### config.mk
export PLATFORM = ihp-sg13g2
export DESIGN_NAME = cache_bus_arbiter
export DESIGN_NICKNAME = d
export VERILOG_FILES = /design/src/rtl/cache_bus_arbiter.sv
export SDC_FILE = /design/constraint.sdc
export NUM_CORES = 1
export LEC_CHECK = 0
export BUFFER_PORTS_ARGS = -buffer_cell sg13g2_buf_2
export CAP_MARGIN = 20
export CORE_MARGIN = 20
export CORE_UTILIZATION = 30
export CTS_BUF_LIST = sg13g2_buf_4 sg13g2_buf_8
export DETAILED_ROUTE_END_ITERATION = 10
export MAX_ROUTING_LAYER = Metal4
export PLACE_DENSITY_LB_ADDON = 0.05
export SYNTH_ARGS = -nofsm -noshare
export SYNTH_HDL_FRONTEND = slang
export SYNTH_SLANG_ARGS = --single-unit
### constraint.sdc
create_clock -name CLK -period 2.56 [get_ports CLK]
set_clock_uncertainty 0.1 [all_clocks]
set_input_delay 0.128 -clock CLK [delete_from_list [all_inputs] [get_ports CLK]]
set_output_delay 0.128 -clock CLK [all_outputs]
set_load 0.1 [all_outputs]
### src/rtl/cache_bus_arbiter.sv
// rtl/cache_bus_arbiter.sv - round-robin snooping-bus arbiter and transaction sequencer
module cache_bus_arbiter #(
    parameter int Addr          = 37,
    parameter int SNOOP_TIMEOUT = 15
) (
    input  logic            CLK,
    input  logic            RST,
    input  logic            Bus_Req_1,
    input  logic            Bus_Req_2,
    input  logic [1:0]      Bus_Cmd_1,
    input  logic [1:0]      Bus_Cmd_2,
    input  logic [Addr-1:0] Bus_Addr_1,
    input  logic [Addr-1:0] Bus_Addr_2,
    input  logic            Snoop_Ack_1,
    input  logic            Snoop_Ack_2,
    input  logic            Snoop_Flush_1,
    input  logic            Snoop_Flush_2,
    input  logic            Mem_Done,
    output logic            Bus_Grant_1,
    output logic            Bus_Grant_2,
    output logic            Bus_Done_1,
    output logic            Bus_Done_2,
    output logic            Snoop_Valid_1,
    output logic            Snoop_Valid_2,
    output logic [1:0]      Snoop_Cmd,
    output logic [Addr-1:0] Snoop_Addr,
    output logic            Mem_Req,
    output logic            Mem_We,
    output logic [Addr-1:0] Mem_Addr,
    output logic            Last_Grant,
    output logic [15:0]     Txn_Count,
    output logic            Timeout_Err
);

    typedef enum logic [1:0] {IDLE, SNOOP, MEM, DONE} state_t;

    localparam logic [1:0] CMD_WB   = 2'b00;
    localparam logic [1:0] CMD_UPGR = 2'b11;
    localparam logic [7:0] WAIT_LAST = 8'(SNOOP_TIMEOUT - 1);

    state_t            state_q, state_d;
    logic              owner_q, owner_d;      // 0 = cache 1, 1 = cache 2
    logic [7:0]        wait_q, wait_d;

    logic              grant_1_d, grant_2_d, done_1_d, done_2_d;
    logic              valid_1_d, valid_2_d, mem_req_d, mem_we_d;
    logic [1:0]        snoop_cmd_d;
    logic [Addr-1:0]   snoop_addr_d, mem_addr_d;
    logic              last_grant_d, timeout_d;
    logic [15:0]       txn_count_d;

    logic              sel;
    logic [1:0]        sel_cmd;
    logic [Addr-1:0]   sel_addr;
    logic              ack, flush;

    always_comb begin
        state_d      = state_q;
        owner_d      = owner_q;
        wait_d       = wait_q;
        grant_1_d    = Bus_Grant_1;
        grant_2_d    = Bus_Grant_2;
        done_1_d     = 1'b0;
        done_2_d     = 1'b0;
        valid_1_d    = Snoop_Valid_1;
        valid_2_d    = Snoop_Valid_2;
        mem_req_d    = Mem_Req;
        mem_we_d     = Mem_We;
        snoop_cmd_d  = Snoop_Cmd;
        snoop_addr_d = Snoop_Addr;
        mem_addr_d   = Mem_Addr;
        last_grant_d = Last_Grant;
        timeout_d    = Timeout_Err;
        txn_count_d  = Txn_Count;

        // Tie goes to whichever cache was not served last.
        sel      = (Bus_Req_1 && Bus_Req_2) ? ~Last_Grant : Bus_Req_2;
        sel_cmd  = sel ? Bus_Cmd_2 : Bus_Cmd_1;
        sel_addr = sel ? Bus_Addr_2 : Bus_Addr_1;
        // Only the snooped (non-owning) cache may answer.
        ack      = owner_q ? Snoop_Ack_1 : Snoop_Ack_2;
        flush    = owner_q ? Snoop_Flush_1 : Snoop_Flush_2;

        unique case (state_q)
            IDLE: begin
                if (Bus_Req_1 || Bus_Req_2) begin
                    owner_d      = sel;
                    snoop_cmd_d  = sel_cmd;
                    snoop_addr_d = sel_addr;
                    mem_addr_d   = sel_addr;
                    grant_1_d    = ~sel;
                    grant_2_d    = sel;
                    wait_d       = 8'd0;
                    if (sel_cmd == CMD_WB) begin
                        state_d   = MEM;
                        mem_req_d = 1'b1;
                        mem_we_d  = 1'b1;
                    end else begin
                        state_d   = SNOOP;
                        valid_1_d = sel;
                        valid_2_d = ~sel;
                    end
                end
            end
            SNOOP: begin
                if (ack || wait_q == WAIT_LAST) begin
                    valid_1_d = 1'b0;
                    valid_2_d = 1'b0;
                    if (!ack) timeout_d = 1'b1;
                    if ((ack && flush) || Snoop_Cmd == CMD_UPGR) begin
                        state_d  = DONE;
                        done_1_d = ~owner_q;
                        done_2_d = owner_q;
                    end else begin
                        state_d   = MEM;
                        mem_req_d = 1'b1;
                        mem_we_d  = 1'b0;
                    end
                end else begin
                    wait_d = wait_q + 8'd1;
                end
            end
            MEM: begin
                if (Mem_Done) begin
                    state_d   = DONE;
                    mem_req_d = 1'b0;
                    mem_we_d  = 1'b0;
                    done_1_d  = ~owner_q;
                    done_2_d  = owner_q;
                end
            end
            DONE: begin
                state_d      = IDLE;
                grant_1_d    = 1'b0;
                grant_2_d    = 1'b0;
                valid_1_d    = 1'b0;
                valid_2_d    = 1'b0;
                mem_req_d    = 1'b0;
                mem_we_d     = 1'b0;
                last_grant_d = owner_q;
                txn_count_d  = (Txn_Count == 16'hFFFF) ? Txn_Count : Txn_Count + 16'd1;
            end
            default: state_d = IDLE;
        endcase
    end

    always_ff @(posedge CLK or negedge RST) begin
        if (!RST) begin
            state_q       <= IDLE;
            owner_q       <= 1'b0;
            wait_q        <= 8'd0;
            Bus_Grant_1   <= 1'b0;
            Bus_Grant_2   <= 1'b0;
            Bus_Done_1    <= 1'b0;
            Bus_Done_2    <= 1'b0;
            Snoop_Valid_1 <= 1'b0;
            Snoop_Valid_2 <= 1'b0;
            Snoop_Cmd     <= 2'b00;
            Snoop_Addr    <= '0;
            Mem_Req       <= 1'b0;
            Mem_We        <= 1'b0;
            Mem_Addr      <= '0;
            Last_Grant    <= 1'b1;
            Txn_Count     <= 16'd0;
            Timeout_Err   <= 1'b0;
        end else begin
            state_q       <= state_d;
            owner_q       <= owner_d;
            wait_q        <= wait_d;
            Bus_Grant_1   <= grant_1_d;
            Bus_Grant_2   <= grant_2_d;
            Bus_Done_1    <= done_1_d;
            Bus_Done_2    <= done_2_d;
            Snoop_Valid_1 <= valid_1_d;
            Snoop_Valid_2 <= valid_2_d;
            Snoop_Cmd     <= snoop_cmd_d;
            Snoop_Addr    <= snoop_addr_d;
            Mem_Req       <= mem_req_d;
            Mem_We        <= mem_we_d;
            Mem_Addr      <= mem_addr_d;
            Last_Grant    <= last_grant_d;
            Txn_Count     <= txn_count_d;
            Timeout_Err   <= timeout_d;
        end
    end

endmodule

Yosys cells after proc, flatten, opt, wreduce, memory -nomap -nowiden --
Index checks and enable logic that the tools add are counted. Widths: inputs -> output; s select.
Word-level totals: register bits after elaboration 76, input bits 87, output and inout bits 102
Operators by class: add/subtract/negate cells 2, equality and inequality tests 13, muxes and demuxes 42, bitwise operators 5, reduce and logical (&&, ||, !) cells 18
Operators by type and width (count):
- $mux 37 | 1
- $mux 1 | 24
- $add 16x1->16 const B | 1
- $eq 16x16->1 const B | 1
- $mux 8 | 2
- $pmux 8 s2 | 1
- $ne 2x2->1 const B | 7
- $mux 2 | 5
- $reduce_and 3->1 | 3
- $add 8x1->8 const B | 1
- $eq 8x4->1 const B | 1
- $pmux 1 s2 | 4
- $pmux 1 s4 | 2
- $pmux 2 s4 | 1
- $eq 2x2->1 const B | 3
- $pmux 1 s3 | 2
- $reduce_and 2->1 | 3
- $not 1->1 | 5
- $reduce_and 5->1 | 1
- $logic_not 2->1 | 2
- $reduce_and 4->1 | 1
- $reduce_bool 2->1 | 2
- $logic_or 1x1->1 | 3
- $reduce_bool 3->1 | 1
- other kinds (2) | 3

Logic depth before layout (Yosys ltp) --
word-level depth 7, gate-level depth with buffers 9, mapped depth without buffers 5

Least setup slack after synthesis --
OpenSTA, ideal clock, no wires.
kind flip-flop to flip-flop, start reg Txn_Count[1], end reg Txn_Count[9], data arrival time 1327 ps, required time 2322 ps, setup slack 995 ps, cell stages (with the launch flop) 6, period minus slack after synthesis 1565 ps, path through dfrbpq_1 -> and3_1 -> nand4_1 -> nor2_2 -> nand4_1 -> xnor2_1
Between the ends: cells in the longest elaborated chain, start to end 3
Ends and longest elaborated chain:
- start, declared | RTL line 31 | output logic [15:0] Txn_Count,
- start signal, assigned | RTL line 182 | Txn_Count <= txn_count_d;
- parallel branches: the longest is 3 deep, another holds $add 16x1->16
Several ways; the timed one is not identified. A chain may end at the register's enable or synchronous reset.

Worst setup path in the final report --
start reg state_q[0], end reg Mem_Addr[6]
Between the ends: cells in the longest elaborated chain, start to end 2
Ends and longest elaborated chain:
- start, declared | RTL line 41 | state_t state_q, state_d;
- start signal, assigned | RTL line 167 | state_q <= state_d;
- $logic_not 2->1 | RTL line 84 | unique case (state_q)
- $reduce_and 2->1 (no source line)
- end signal, assigned | RTL line 180 | Mem_Addr <= mem_addr_d;
- end, declared | RTL line 29 | output logic [Addr-1:0] Mem_Addr,
No other way between the ends.

==> results.md <==
* Status: finished with violations
* Failing checks: fanout limit
* Most frequent cell on the critical path: buf_1
* Post-synthesis cell area at 0.00667 mm^2
* Max stage delay on crit path at 0.36 ns
* Hold Path Class: input port to flip-flop
* Fmax at 475 MHz
* Synth Area per Inst at 16.9 um^2
* Post-CTS sizing at 0
* Layout cell share with drive strength beyond 1 at 32.4%
* Row Count at 38
* GR Overflow Total at 0
* Post-DP HPWL at 14400 um
* Root buf cell: buf_8
* Finished Layout Cells at 654
* H-tree depth at 4
* Critical setup path kind: flip-flop to flip-flop
* Reg2Reg Launch Point: state_q[0]
* Detailed-route vias per instance at 5.50
* Placed insts at 559
* PD cells at 755 mW/mm^2
* RD Place Congestion at 0.734
* Peak supply drop at 20800 uV
* Leak at 795 nW
* CP Buf/Inv Count at 3
* Comb pwr share at 55.6%
* Die area at 0.0358 mm^2
* Unrepaired setup endpoints after global routing: false
* CP max-delay cell: dlygate4sd3_1
* IO Port Bufs at 188
* Register area share after synthesis at 55.8%
* Hold_ws at 0.0419 ns
* Drt first-iter violations at 114
* Fin. max-slew vios at 0
* Tap cell count at 0
* Worst path cell trace: nor2_2, nand2b_1, nor2_1, buf_1, buf_1, a22oi_1, nand2_1, dlygate4sd3_1
* Vias in the first global route at 3883
* Max cap viols at 0
* Core area at 0.0214 mm^2
* Drt drc at 0
* Synth Register Bits at 76
* Slew HR at 88.2%
* Clk buf depth at 2
* First-pass GRT wire length at 28300 um
* Nets at 739
* Critical path fanouts, max at 8
* Period utilisation layout at 82.2%
* Num CTS Buffers at 17
* Mapped Nets at 482
* Area growth from synthesis to layout at 46.4%
* Hold Crit Depth at 3
* Power, Total at 7.38 mW
* Clk pwr share at 11.1%
* Post-route antenna net violation count at 0
* TNS Setup at 0 ns
* Total GRT Usage at 9.82%
* FILL cells at 1296
* Worst-margin pin slew at 0.296 ns
* IO Pins at 189
* Routed wire per std cell at 28.7 um
* # diodes at 0
* Final setup viols at 0
* DR pass1 iterations at 4
* Clk pin slew, worst setup/hold paths at 0.03 ns
* Syn Inst Count at 395
* Postcts setup bufs at 0
* Ys Warns at 1
* Min-Delay Startpoint: Mem_Done
* Hold_buf cts at 74
* Critical path capture point type: flip-flop
* Die width at 189 um
* P_sw at 3.54 mW
* Core Util, Final at 45.7%
* Sequential cell fraction of total power at 33.4%
* Clock sink total at 76
* Worst r2r path cells at 8
* Critical path's top delay family: buffers and inverters
* Worst-skew pair later-pin latency at 0.23 ns
* Nature of the critical path startpoint: flip-flop
* Switch share at 47.9%
* Final wirelength at 18800 um
* Reg2Reg Setup Slack at 0.46 ns
* Data arrival time of the worst path at 2.12 ns
* Chip height at 189 um
* Vias at 3600
* Pins over their fanout limit at 1
* Tmin final at 2.10 ns
* Largest net degree at the start of global routing at 17
* Initial antenna violation count at 0
* Synth unique cells at 30
* Initial Util at 31.2%
* Final hold viol count at 0
* Int Pwr at 3.84 mW
* Critical Path RT at 2.58 ns
* CTS tree: done
* Hold endpoint: state_q[1]
* Reg-to-reg endpoint: Mem_Addr[6]
-- worst register-to-register path: stages, from the launching register on --
cell and delay (ns):
dfrbpq_1 0.23, nor2_2 0.15, nand2b_1 0.23, nor2_1 0.31, buf_1 0.24, buf_1 0.20, a22oi_1 0.11, nand2_1 0.05
dlygate4sd3_1 0.36
-- cell families after synthesis --
| group | count (synthesis) | synth area share (%) |
|---|---|---|
| AND/OR/NAND/NOR | 175 | 21.9 |
| flip-flops | 76 | 55.8 |
| AO/OA/AOI/OAI | 63 | 10.1 |
| buffers and inverters | 61 | 7.51 |
| XOR/XNOR | 14 | 3.05 |
| multiplexers | 6 | 1.63 |
-- how the worst max path moves through the flow --
stage              endpoint  slack [ns]  depth (start not counted)          from
2_1_floorplan  Txn_Count[9]         1.0                          5  Txn_Count[1]
3_3_place_gp   Mem_Addr[24]        0.96                          7    state_q[0]
3_5_place_dp   Mem_Addr[36]        0.86                          7    state_q[0]
4_1_cts        Mem_Addr[36]        0.49                          8    state_q[0]
5_1_grt        Mem_Addr[36]        0.27                          8    state_q[0]
6_report        Mem_Addr[6]        0.46                          8    state_q[0]
-- metal layers --
metal	vias to the layer above	global-route usage, %	routed length, um
Metal5	-	-	0
Metal4	0	0	207
Metal3	28	11.1	8230
Metal2	1684	18.0	10300
Metal1	1888	-	-
-- placed cells by master (no fill, tap or decap), drive strengths merged, types with 9 or more instances in the layout --
cell,Yosys,routed
dlygate4sd3,0,74
dfrbpq,76,76
nand3,18,18
nor2,26,26
nand2,85,85
buf,56,237
inv,5,9
and2,10,10
nand2b,9,9
a22oi,42,42
-- per-stage QoR --
step                area, um^2  setup WS (ns)
global route              9770          0.274
floorplan                 6670          0.995
global placement          8140          0.964
CTS                       9770          0.488
finish                    9770          0.456
detailed placement        8140          0.857
-- cells in the mapped netlist (all sizes together) --
cell type	n	area, um^2
o21ai	6	54.4
and3	4	50.8
nor3	4	36.3
xor2	8	116
and4	4	58.1
a22oi	42	456
or2	2	18.1
nor2	26	203
inv	5	27.2
xnor2	6	87.1
nand3b	1	12.7
nand4	5	54.4
mux2	6	109
nand2	85	617
nand2b	9	81.6
dfrbpq	76	3720
nor2b	5	45.4
a21o	6	76.2
or3	2	27.2
a221oi	1	14.5
buf	56	474
and2	10	92.5
nand3	18	163
a21oi	8	72.6
-- power groups by stage --
stage	clock [mW]	sequential (mW)	combinational, mW
2_1_floorplan	0	3.74	1.71
3_3_place_gp	0	2.48	3.65
3_5_place_dp	0	2.48	3.65
4_1_cts	0.833	2.47	4.11
5_1_grt	0.883	2.51	4.27
6_report	0.816	2.46	4.10
-- state kept, by name (all words and copies together) (netlist names), 2 cells and up --
register,count
wait_q,8
state_q,2
Snoop_Cmd,2
Txn_Count,16
Mem_Addr,37
-- layout make-up --
type                            count  area, um^2  area share, %
Inverter                            5        27.2          0.279
Clock inverter                      4        21.8          0.223
Sequential cell                    76        3720           38.1
Timing Repair Buffer              294        3150           32.2
Clock buffer                       17         401           4.10
Multi-Input combinational cell    258        2450           25.1
(Power assumes the default switching activity.)
